--- config.mk ---
export PLATFORM = ihp-sg13g2
export DESIGN_NAME = tbird_seq
export DESIGN_NICKNAME = d
export VERILOG_FILES = /design/src/rtl/tbird_seq.sv
export SDC_FILE = /design/constraint.sdc
export NUM_CORES = 1
export LEC_CHECK = 0
export ABC_AREA = 1
export BUFFER_PORTS_ARGS = -buffer_cell sg13g2_buf_4
export CAP_MARGIN = 20
export CORE_MARGIN = 35
export CORE_UTILIZATION = 61
export CTS_CLUSTER_DIAMETER = 60
export DETAILED_ROUTE_END_ITERATION = 10
export GPL_TIMING_DRIVEN = 1
export HOLD_SLACK_MARGIN = 0.15
export PLACE_DENSITY = 0.85
export SLEW_MARGIN = 20
export SYNTH_ARGS = -nofsm -noshare
export SYNTH_HDL_FRONTEND = slang
export SYNTH_SLANG_ARGS = --single-unit
--- constraint.sdc ---
create_clock -name clk -period 3.1 [get_ports clk]
set_input_delay 0.62 -clock clk [delete_from_list [all_inputs] [get_ports clk]]
set_output_delay 0.62 -clock clk [all_outputs]
set_load 0.02 [all_outputs]
--- src/rtl/tbird_seq.sv ---
// Thunderbird tail-light sequencer: synchronizes turn/hazard requests and steps a
// light pattern FSM once per prescaler tick, driving an active-low 22-bit VGA code.
module tbird_seq #(
  parameter int TICK_DIV = 12500000
) (
  input  logic        clk,
  input  logic        reset,
  input  logic        left,
  input  logic        right,
  input  logic        hazard,
  output logic [21:0] vga_in,
  output logic        tick,
  output logic [3:0]  seq_state
);

  localparam int CW = (TICK_DIV > 2) ? $clog2(TICK_DIV) : 1;

  typedef enum logic [3:0] {
    IDLE    = 4'd0,
    L1      = 4'd1,
    L2      = 4'd2,
    L3      = 4'd3,
    L4      = 4'd4,
    L5      = 4'd5,
    R1      = 4'd6,
    R2      = 4'd7,
    R3      = 4'd8,
    R4      = 4'd9,
    R5      = 4'd10,
    HAZ_ON  = 4'd11,
    HAZ_OFF = 4'd12
  } state_t;

  logic [2:0]    meta_q;
  logic [2:0]    sync_q;
  logic [CW-1:0] cnt_q;
  logic [CW-1:0] cnt_d;
  state_t        state_q;
  state_t        state_d;
  logic [21:0]   vga_q;
  logic          left_s;
  logic          right_s;
  logic          hazard_s;
  logic          haz_req;

  assign {hazard_s, left_s, right_s} = sync_q;
  assign haz_req = hazard_s | (left_s & right_s);

  function automatic logic [21:0] lit_bits(input state_t s);
    logic [21:0] b;
    b = '0;
    case (s)
      L1:      b[12:11] = '1;
      L2:      b[15:11] = '1;
      L3:      b[18:11] = '1;
      L4:      b[20:11] = '1;
      L5:      b[21:11] = '1;
      R1:      b[10:9]  = '1;
      R2:      b[10:6]  = '1;
      R3:      b[10:3]  = '1;
      R4:      b[10:1]  = '1;
      R5:      b[10:0]  = '1;
      HAZ_ON:  b        = '1;
      default: b        = '0;
    endcase
    return b;
  endfunction

  always_ff @(posedge clk or posedge reset) begin
    if (reset) begin
      meta_q <= '0;
      sync_q <= '0;
    end else begin
      meta_q <= {hazard, left, right};
      sync_q <= meta_q;
    end
  end

  assign tick  = (cnt_q == CW'(TICK_DIV - 1));
  assign cnt_d = tick ? '0 : cnt_q + CW'(1);

  always_ff @(posedge clk or posedge reset) begin
    if (reset) begin
      cnt_q <= '0;
    end else begin
      cnt_q <= cnt_d;
    end
  end

  always_comb begin
    state_d = state_q;
    case (state_q)
      IDLE, L1, L2, L3, L4, L5, R1, R2, R3, R4, R5, HAZ_ON, HAZ_OFF: begin
        if (tick) begin
          if (haz_req) begin
            state_d = (state_q == HAZ_ON) ? HAZ_OFF : HAZ_ON;
          end else if (left_s) begin
            if (state_q == L5)
              state_d = IDLE;
            else if (state_q >= L1 && state_q <= L4)
              state_d = state_t'(state_q + 4'd1);
            else
              state_d = L1;
          end else if (right_s) begin
            if (state_q == R5)
              state_d = IDLE;
            else if (state_q >= R1 && state_q <= R4)
              state_d = state_t'(state_q + 4'd1);
            else
              state_d = R1;
          end else begin
            state_d = IDLE;
          end
        end
      end
      // Codes 13-15 recover to IDLE without waiting for a tick.
      default: state_d = IDLE;
    endcase
  end

  always_ff @(posedge clk or posedge reset) begin
    if (reset) begin
      state_q <= IDLE;
      vga_q   <= '1;
    end else begin
      state_q <= state_d;
      vga_q   <= ~lit_bits(state_d);
    end
  end

  assign vga_in    = vga_q;
  assign seq_state = state_q;

endmodule

==> results.py, run 1 <==
metrics = {
    "yosys": {
        "yosysWarnings": 1,
        "synth_top_area_frac": 0.567,
        "avgSynthCellArea_sq_um": 15.5,
        "yosysTopAreaCell": "dfrbpq_1",
        "ys_seq_elements": 44,
        "syn_inst": 246,
        "syn-cell-area_sq_um": 3800,
        "post-synth-top-count-cell": "dfrbpq_1",
        "ys_top_cells_by_area": "dfrbpq_1 (57%), nand2_1 (7.4%), inv_1 (6.2%), nor2_1 (5.3%), a21oi_1 (3.1%)",
        "syn_nets": 251,
        "ys_types": 20,
        "yosysSeqAreaShare": 0.567,
        "synth_ff_type": "dfrbpq_1",
        "yosys-top-cells-count": "dfrbpq_1 (44), inv_1 (43), nand2_1 (39), nor2_1 (28)",
    },
    "layout": {
        "multi_input_area_sq_um": 1320,
        "drive_gt1_frac": 0.165,
        "fin_nets": 288,
        "diodes": 0,
        "area.growth.synth_to_final_pct": 14.9,
        "seq_area_sq_um": 2160,
        "finish.utilization": 0.734,
        "final_cells": 285,
        "final_cell_area_sq_um": 4370,
        "n_fill_cell": 271,
    },
    "global_routing": {
        "overflow": 0,
        "grt_pass1_wl_mm": 9.69,
        "antenna_found_initial": 0,
        "grt_use_total": 0.0388,
        "grt_max_degree": 9,
        "first_global_vias": 1559,
    },
    "sta": {
        "max_freq_ghz": 0.482,
        "whs_ns": 0.200,
        "slew_violations": 0,
        "period_minus_slack_ns": 2.07,
        "worstMarginPinSlew_ns": 0.300,
        "drv_fanout": 0,
        "fin_ws_ns": 1.03,
        "fin_setup_tns_ns": 0,
        "max_slew_margin": 0.880,
        "clock_skew_ns": 0.00529,
        "rsz0062_at_grt": "false",
        "setup_viol": 0,
        "fin_crit_sh": 0.669,
        "finalHoldViolations": 0,
    },
    "floorplan": {
        "die_area_sq_um": 22200,
        "start_util": 0.639,
        "die_y_microns": 149,
        "fp.dieW_microns": 149,
        "core_area_sq_um": 5950,
        "pin_count": 32,
        "num_rows": 20,
        "tap_cells": 0,
    },
    "power": {
        "pwr-share-comb": 0.015,
        "p_int_mw": 0.877,
        "switching_share": 0.128,
        "p_total_mw": 1.01,
        "powerDensity_nw_per_um2": 230,
        "p_leak_nw": 122,
        "peakVddDrop_v": 0.00233,
        "p_sw_mw": 0.129,
        "clockPowerShare": 0.227,
        "seq_power_share": 0.758,
    },
    "drt": {
        "drc": 0,
        "wl_per_cell_microns": 21.6,
        "vias": 1599,
        "first_pass_iters": 4,
        "totalWireLength_mm": 6.14,
        "drt-initial-drc-count": 120,
        "final_antenna_net_count": 0,
        "viasPerCell": 5.61,
    },
    "worst_setup_path": {
        "crit_type": "register to primary output",
        "cp.required_ns": 2.48,
        "worstPathArrival_ns": 1.45,
        "critPathMaxFanout": 7,
        "cp-start-kind": "register",
        "rrSetupSlack_ns": 1.23,
        "critPathCaptureType": "primary output",
    },
    "clock_network": {
        "cts_resized": 0,
        "cts_buffers": 9,
        "cts_tree": "done",
        "clk_pin_slew_ns": 0.05,
        "clk_root_buffer_cell": "buf_4",
        "ctsHoldBuffers": 0,
        "insertion_delay_ns": 0.23,
        "htree_num_levels": 3,
        "clkSinkCount": 44,
        "cts_buffer_depth": 2,
        "post_cts.repair.setup_buffers": 0,
    },
    "place": {
        "gp_congestion": 0.539,
        "place_inst": 272,
        "placed_area_sq_um": 4210,
        "pre_cts_slack_ns": 1.27,
        "dp_hpwl_mm": 4.91,
        "io_buffers": 31,
    },
    "worst_hold_path": {
        "hold_class": "register to register",
    },
    "run_status": {
        "outcome": "complete, no violations",
    },
    "job": {
        "drv_cap": 0,
    },
}
[placed cells by master, fill, tap and decap left out, drive strengths merged]
| master | instances |
|---|---|
| dfrbpq | 44 |
| nor2b | 10 |
| a21oi | 13 |
| nand4 | 7 |
| and3 | 1 |
| a22oi | 1 |
| nor2 | 28 |
| buf | 48 |
| nand3 | 8 |
| nor4 | 3 |
| xnor2 | 7 |
| inv | 47 |
| xor2 | 1 |
| nand2b | 2 |
| nor3 | 16 |
| nand2 | 39 |
| o21ai | 10 |
[critical path, cell delays in order, from the launching register on]
cell      delay (ns)
dfrbpq_1        0.22
nand3_1         0.18
nand2b_2        0.18
nor4_1          0.15
buf_1           0.17
buf_1           0.18
buf_4           0.15
[per-layer routing]
layer   wire length, microns  global-route usage  share of wire  vias up
Metal5                     0                   0              0        -
Metal4                   139                   0          0.023        0
Metal3                  2730              0.0602           0.44       30
Metal2                  3270              0.0991           0.53      692
Metal1                     -                   -              -      877
[layout make-up]
class,count,share of cell area
clock buffers,9,0.0299
clock inverters,4,0.00499
inverters,43,0.0536
multi-input cells,146,0.302
flip-flops and latches,44,0.494
repair buffers,39,0.116
[flip-flops by register name (all words and copies together), names as in the netlist]
signal / count
sync_q: 3
seq_state: 4
vga_in: 10
cnt_q: 24
meta_q: 3
[power groups by stage]
stage	Combinational, mW	Clock (mW)	Sequential (mW)
2_1_floorplan	0.00863	0	0.772
3_3_place_gp	0.0147	0	0.772
3_5_place_dp	0.0152	0	0.772
4_1_cts	0.0152	0.237	0.762
5_1_grt	0.0166	0.257	0.761
6_report	0.0152	0.228	0.763
[worst paths after layout]
check,end,startpoint,cells after the start
min,sync_q[1]$_DFF_PP0_,meta_q[1]$_DFF_PP0_,0
min in group asynchronous,meta_q[0]$_DFF_PP0_,reset,2
max in group asynchronous,cnt_q[0]$_DFF_PP0_,reset,5
max,tick,cnt_q[0]$_DFF_PP0_,6
max reg2reg,cnt_q[20]$_DFF_PP0_,cnt_q[0]$_DFF_PP0_,8
min reg2reg,sync_q[1]$_DFF_PP0_,meta_q[1]$_DFF_PP0_,0
[cell families (layout without fill, tap and decap cells)]
group	count (synthesis)	after routing	share of synthesized area
AO/OA/AOI/OAI	24	24	0.0577
XOR/XNOR	8	8	0.0305
buffers and inverters	56	95	0.0864
flip-flops	44	44	0.567
AND/OR/NAND/NOR	114	114	0.258
Note: power is estimated with default switching activity, not from simulation.
==> inputs of run 2 (changes only) <==
CORE_UTILIZATION = 51   (was 61)
PLACE_DENSITY = 0.75   (was 0.85)
clock period = 1.9 ns   (was 3.1 ns; I/O delays follow)
==> results.py, run 2 (synthesis gave the netlist of run 1 again) <==
metrics = {
    "run_status": {
        "outcome": "complete, no violations",
    },
    "power": {
        "peakVddDrop_v": 0.00312,
        "p_leak_nw": 194,
        "p_total_mw": 1.64,
        "powerDensity_nw_per_um2": 370,
    },
    "clock_network": {
        "cts_buffer_depth": 2,
        "cts_tree": "done",
        "cts_buffers": 9,
        "clkSinkCount": 44,
        "htree_num_levels": 3,
        "clk_pin_slew_ns": 0.04,
        "ctsHoldBuffers": 0,
        "insertion_delay_ns": 0.23,
        "clk_root_buffer_cell": "buf_4",
    },
    "worst_setup_path": {
        "reg2reg_to": "cnt_q[20]$_DFF_PP0_",
        "reg2reg_depth": 11,
        "worstReg2RegStart": "cnt_q[0]$_DFF_PP0_",
        "crit_type": "register to register",
        "rrSetupSlack_ns": 0.16,
        "critPathCaptureType": "register",
        "critPathMaxFanout": 4,
        "worstPathArrival_ns": 1.84,
        "cp.required_ns": 2.00,
        "cp-start-kind": "register",
        "worstSetupStartpoint": "cnt_q[0]$_DFF_PP0_",
        "crit_end": "cnt_q[20]$_DFF_PP0_",
    },
    "worst_hold_path": {
        "hold_class": "register to register",
    },
    "sta": {
        "slew_violations": 0,
        "fin_crit_sh": 0.914,
        "max_freq_ghz": 0.576,
        "clock_skew_ns": 0.00632,
        "setup_viol": 0,
        "max_slew_margin": 0.912,
        "drv_fanout": 0,
        "finalHoldViolations": 0,
        "period_minus_slack_ns": 1.74,
        "rsz0062_at_grt": "false",
        "fin_setup_tns_ns": 0,
        "worstMarginPinSlew_ns": 0.221,
    },
    "layout": {
        "final_common_cell": "inv_1",
        "largest_register_ffs": 24,
        "finish.utilization": 0.622,
        "drive_gt1_frac": 0.178,
        "top_register": "cnt_q",
        "fin_nets": 295,
        "area.growth.synth_to_final_pct": 17.0,
        "diodes": 0,
        "final_cell_area_sq_um": 4450,
        "final_cell_mix": "inv_1 (47), dfrbpq_1 (44), buf_4 (42)",
    },
    "global_routing": {
        "first_global_vias": 1649,
        "grt_max_degree": 9,
        "grt_pass1_wl_mm": 9.66,
        "antenna_found_initial": 0,
        "overflow": 0,
        "grt_use_total": 0.0349,
    },
    "place": {
        "io_buffers": 31,
        "placed_area_sq_um": 4230,
        "dp_hpwl_mm": 4.87,
        "gp_congestion": 0.527,
    },
    "floorplan": {
        "die_y_microns": 156,
        "pin_count": 32,
        "core_area_sq_um": 7150,
        "tap_cells": 0,
        "num_rows": 22,
        "start_util": 0.532,
        "fp.dieW_microns": 156,
        "die_area_sq_um": 24400,
    },
    "drt": {
        "totalWireLength_mm": 6.07,
        "drc": 0,
        "first_pass_iters": 4,
        "metal2Wirelength_mm": 3.03,
        "drt-initial-drc-count": 79,
        "vias": 1630,
        "wl_per_cell_microns": 20.8,
        "final_antenna_net_count": 0,
        "routed-wl-metal4_microns": 38,
        "viasPerCell": 5.58,
        "wl_metal3_mm": 3.00,
    },
    "job": {
        "drv_cap": 0,
    },
}
==> run 2: cell types whose count changed in the layout (fill, tap and decap cells not counted) <==
cell | previous run | this run
buf_4 | 40 | 42
nor4_1 | 2 | 1
nor4_2 | 1 | 2
buf_1 | 8 | 11
buf_2 | 0 | 2
==> run 2: power by group <==
| group | internal [mW] | switching (mW) | total [mW] |
|---|---|---|---|
| clock | 0.180 | 0.195 | 0.376 |
| sequential | 1.24 | 0.00132 | 1.24 |
| combinational | 0.00880 | 0.0156 | 0.0245 |
| total | 1.43 | 0.212 | 1.64 |
==> run 2: cell type report <==
type	instances	area [sq um]
sequential	44	2160
clock buffer	9	131
clock inverter	4	21.8
fill	360	2700
timing repair buffer	46	577
inverter	43	234
multi-input combinational	146	1330
==> run 2: metal layers <==
metal / track usage / vias up / part of all wire
Metal4: 0 / 0 / 0.0063
Metal3: 0.0605 / 12 / 0.49
Metal2: 0.0809 / 724 / 0.50
Metal5: 0 / - / 0
Metal1: - / 894 / -
==> run 2: worst min path at each step <==
stage                              from  slack, ns             endpoint  cells after the start
floorplan           meta_q[0]$_DFF_PP0_       0.18  sync_q[0]$_DFF_PP0_                      0
global placement    meta_q[1]$_DFF_PP0_       0.19  sync_q[1]$_DFF_PP0_                      0
detailed placement  meta_q[1]$_DFF_PP0_       0.19  sync_q[1]$_DFF_PP0_                      0
CTS                 meta_q[1]$_DFF_PP0_       0.20  sync_q[1]$_DFF_PP0_                      0
global route        meta_q[0]$_DFF_PP0_       0.21  sync_q[0]$_DFF_PP0_                      0
finish              meta_q[0]$_DFF_PP0_       0.20  sync_q[0]$_DFF_PP0_                      0
==> run 2: critical path, stage by stage (launching register included) <==
cell	delay, ns
dfrbpq_1	0.22
nand3_1	0.19
nor3_2	0.14
nand4_1	0.17
nor3_2	0.16
nand4_1	0.19
buf_1	0.13
nor4_2	0.15
buf_2	0.13
nand2_1	0.05
nand2_1	0.04
a21oi_1	0.04
==> run 2: repair_timing <==
action	CTS	global route
setup buffers	0	5
setup endpoints to repair	0	10
endpoints found under the hold margin	0	0
gates resized for setup	0	1
==> run 2: through the flow <==
step | worst slack, ns | std cells | hold slack, ns
5_1_grt | 0.00823 | 292 | 0.206
3_3_place_gp | 0.183 | 274 | 0.187
6_report | 0.164 | 292 | 0.199
2_1_floorplan | 0.339 | 246 | 0.184
4_1_cts | 0.0488 | 287 | 0.202
3_5_place_dp | 0.169 | 274 | 0.189
==> inputs of run 3 (changes only) <==
ABC_AREA = not set   (was 1)
CORE_UTILIZATION = 45   (was 51)
PLACE_DENSITY = 0.67   (was 0.75)
==> results.py, run 3 <==
metrics = {
    "place": {
        "place_inst": 251,
        "placed_area_sq_um": 4310,
        "io_buffers": 31,
        "pre_cts_slack_ns": 0.146,
        "gp_congestion": 0.533,
        "dp_hpwl_mm": 4.95,
    },
    "drt": {
        "wl_per_cell_microns": 23.9,
        "first_pass_iters": 4,
        "vias": 1532,
        "viasPerCell": 5.80,
        "totalWireLength_mm": 6.30,
        "final_antenna_net_count": 0,
        "drc": 0,
        "drt-initial-drc-count": 105,
    },
    "worst_setup_path": {
        "cp.required_ns": 2.02,
        "worstPathArrival_ns": 1.87,
        "crit_type": "register to register",
        "critPathMaxFanout": 7,
        "reg2reg_depth": 7,
        "cp-start-kind": "register",
        "critPathCaptureType": "register",
    },
    "clock_network": {
        "clk_pin_slew_ns": 0.04,
        "htree_num_levels": 3,
        "clk_root_buffer_cell": "buf_4",
        "post_cts.repair.setup_buffers": 0,
        "insertion_delay_ns": 0.23,
        "cts_resized": 0,
        "ctsHoldBuffers": 0,
        "cts_buffer_depth": 2,
        "cts_buffers": 9,
        "cts_tree": "done",
        "clkSinkCount": 44,
    },
    "sta": {
        "clock_skew_ns": 0.00395,
        "finalHoldViolations": 0,
        "worstMarginPinSlew_ns": 0.360,
        "slew_violations": 0,
        "fin_ws_ns": 0.150,
        "setup_viol": 0,
        "max_slew_margin": 0.856,
        "drv_fanout": 0,
        "fin_crit_sh": 0.921,
        "rsz0062_at_grt": "false",
        "period_minus_slack_ns": 1.75,
        "max_freq_ghz": 0.571,
        "fin_setup_tns_ns": 0,
    },
    "yosys": {
        "synthSimpleGateAreaFrac": 0.219,
        "synth_comb_area_leader": "simple AND/OR/NAND/NOR gates",
        "synthMuxAreaShare": 0.00467,
        "synth_xor_area_frac": 0.0860,
        "yosys-top-cells-count": "dfrbpq_1 (44), inv_1 (22), nor2_1 (19), nand2_1 (17), buf_1 (15)",
        "post-synth-top-count-cell": "dfrbpq_1",
        "yosysWarnings": 1,
        "yosysTopAreaCell": "dfrbpq_1",
        "synth_top_area_frac": 0.555,
        "syn-cell-area_sq_um": 3880,
        "synth_ff_type": "dfrbpq_1",
        "syn_inst": 222,
        "yosysSeqAreaShare": 0.555,
        "syn_nets": 227,
        "ys_seq_elements": 44,
        "avgSynthCellArea_sq_um": 17.5,
        "ys_types": 31,
        "ys_top_cells_by_area": "dfrbpq_1 (56%), xor2_1 (4.5%), xnor2_1 (4.1%), nor2_1 (3.6%), nand2_1 (3.2%)",
        "synth-compound-area-share": 0.0682,
    },
    "layout": {
        "finish.utilization": 0.554,
        "drive_gt1_frac": 0.174,
        "largest_register_ffs": 24,
        "final_cell_mix": "dfrbpq_1 (44), buf_4 (40), inv_1 (26)",
        "top_register": "cnt_q",
        "final_common_cell": "dfrbpq_1",
        "final_cell_area_sq_um": 4460,
        "fin_nets": 267,
        "final_cells": 264,
        "area.growth.synth_to_final_pct": 14.9,
        "diodes": 0,
    },
    "floorplan": {
        "die_y_microns": 163,
        "pin_count": 32,
        "num_rows": 23,
        "die_area_sq_um": 26500,
        "fp.dieW_microns": 163,
        "core_area_sq_um": 8050,
        "start_util": 0.482,
        "tap_cells": 0,
    },
    "global_routing": {
        "grt_use_total": 0.0336,
        "overflow": 0,
        "grt_max_degree": 9,
        "first_global_vias": 1590,
        "grt_pass1_wl_mm": 9.87,
        "antenna_found_initial": 0,
    },
    "worst_hold_path": {
        "hold_path_depth": 0,
        "hold_class": "register to register",
    },
    "power": {
        "peakVddDrop_v": 0.00250,
        "p_leak_nw": 245,
        "powerDensity_nw_per_um2": 370,
    },
    "job": {
        "drv_cap": 0,
    },
    "run_status": {
        "outcome": "complete, no violations",
    },
}
## run 3: cell count changes after synthesis, sizes merged, moves of 6 or more
cell / previous run / this run
nand2: 39 / 17
inv: 43 / 22
nor3: 16 / 1
xor2: 1 / 12
nor2: 28 / 20
a21oi: 13 / 7
## run 3: layer usage
metal | GRT usage | wire length, microns | up-vias
Metal1 | - | - | 848
Metal2 | 0.0785 | 3060 | 676
Metal3 | 0.0578 | 3200 | 8
Metal4 | 0 | 38 | 0
Metal5 | 0 | 0 | -
## run 3: power breakdown
part           internal [mW]  total [mW]  switching, mW
Combinational         0.0117      0.0300         0.0183
Sequential              1.24        1.25        0.00251
Clock                  0.180       0.375          0.195
## run 3: metrics by stage
step	total power [mW]	hold WS [ns]
6_report	1.65	0.195
5_1_grt	1.70	0.200
4_1_cts	1.66	0.196
3_5_place_dp	1.29	0.184
3_3_place_gp	1.29	0.184
2_1_floorplan	1.28	0.184
## run 3: logic make-up after synthesis
logic type | Yosys count
mux | 1
compound gates | 25
simple gates | 89
buf+inv | 40
flops | 44
xor+xnor | 23
## run 3: layout make-up
class,count,area [sq um]
inverters,22,120
repair buffers,47,566
fillers,458,3590
clock buffers,9,131
multi-input cells,138,1470
clock inverters,4,21.8
flip-flops and latches,44,2160
## run 3: worst max-delay path: stages (launching register included)
cell and delay [ns]:
dfrbpq_1 0.23, and4_2 0.22, and4_2 0.22, nand4_1 0.21
nor4_2 0.36, nand4_1 0.21, xor2_1 0.14, nor2_2 0.05
## run 3: final timing paths
path	from	end	slack, ns
max in group asynchronous	reset	vga_in[2]$_DFF_PP1_	0.93
hold / removal	meta_q[2]$_DFF_PP0_	sync_q[2]$_DFF_PP0_	0.20
setup reg to reg	cnt_q[0]$_DFF_PP0_	cnt_q[20]$_DFF_PP0_	0.15
hold reg to reg	meta_q[2]$_DFF_PP0_	sync_q[2]$_DFF_PP0_	0.20
setup / recovery	cnt_q[0]$_DFF_PP0_	cnt_q[20]$_DFF_PP0_	0.15
min in group asynchronous	reset	cnt_q[19]$_DFF_PP0_	0.48
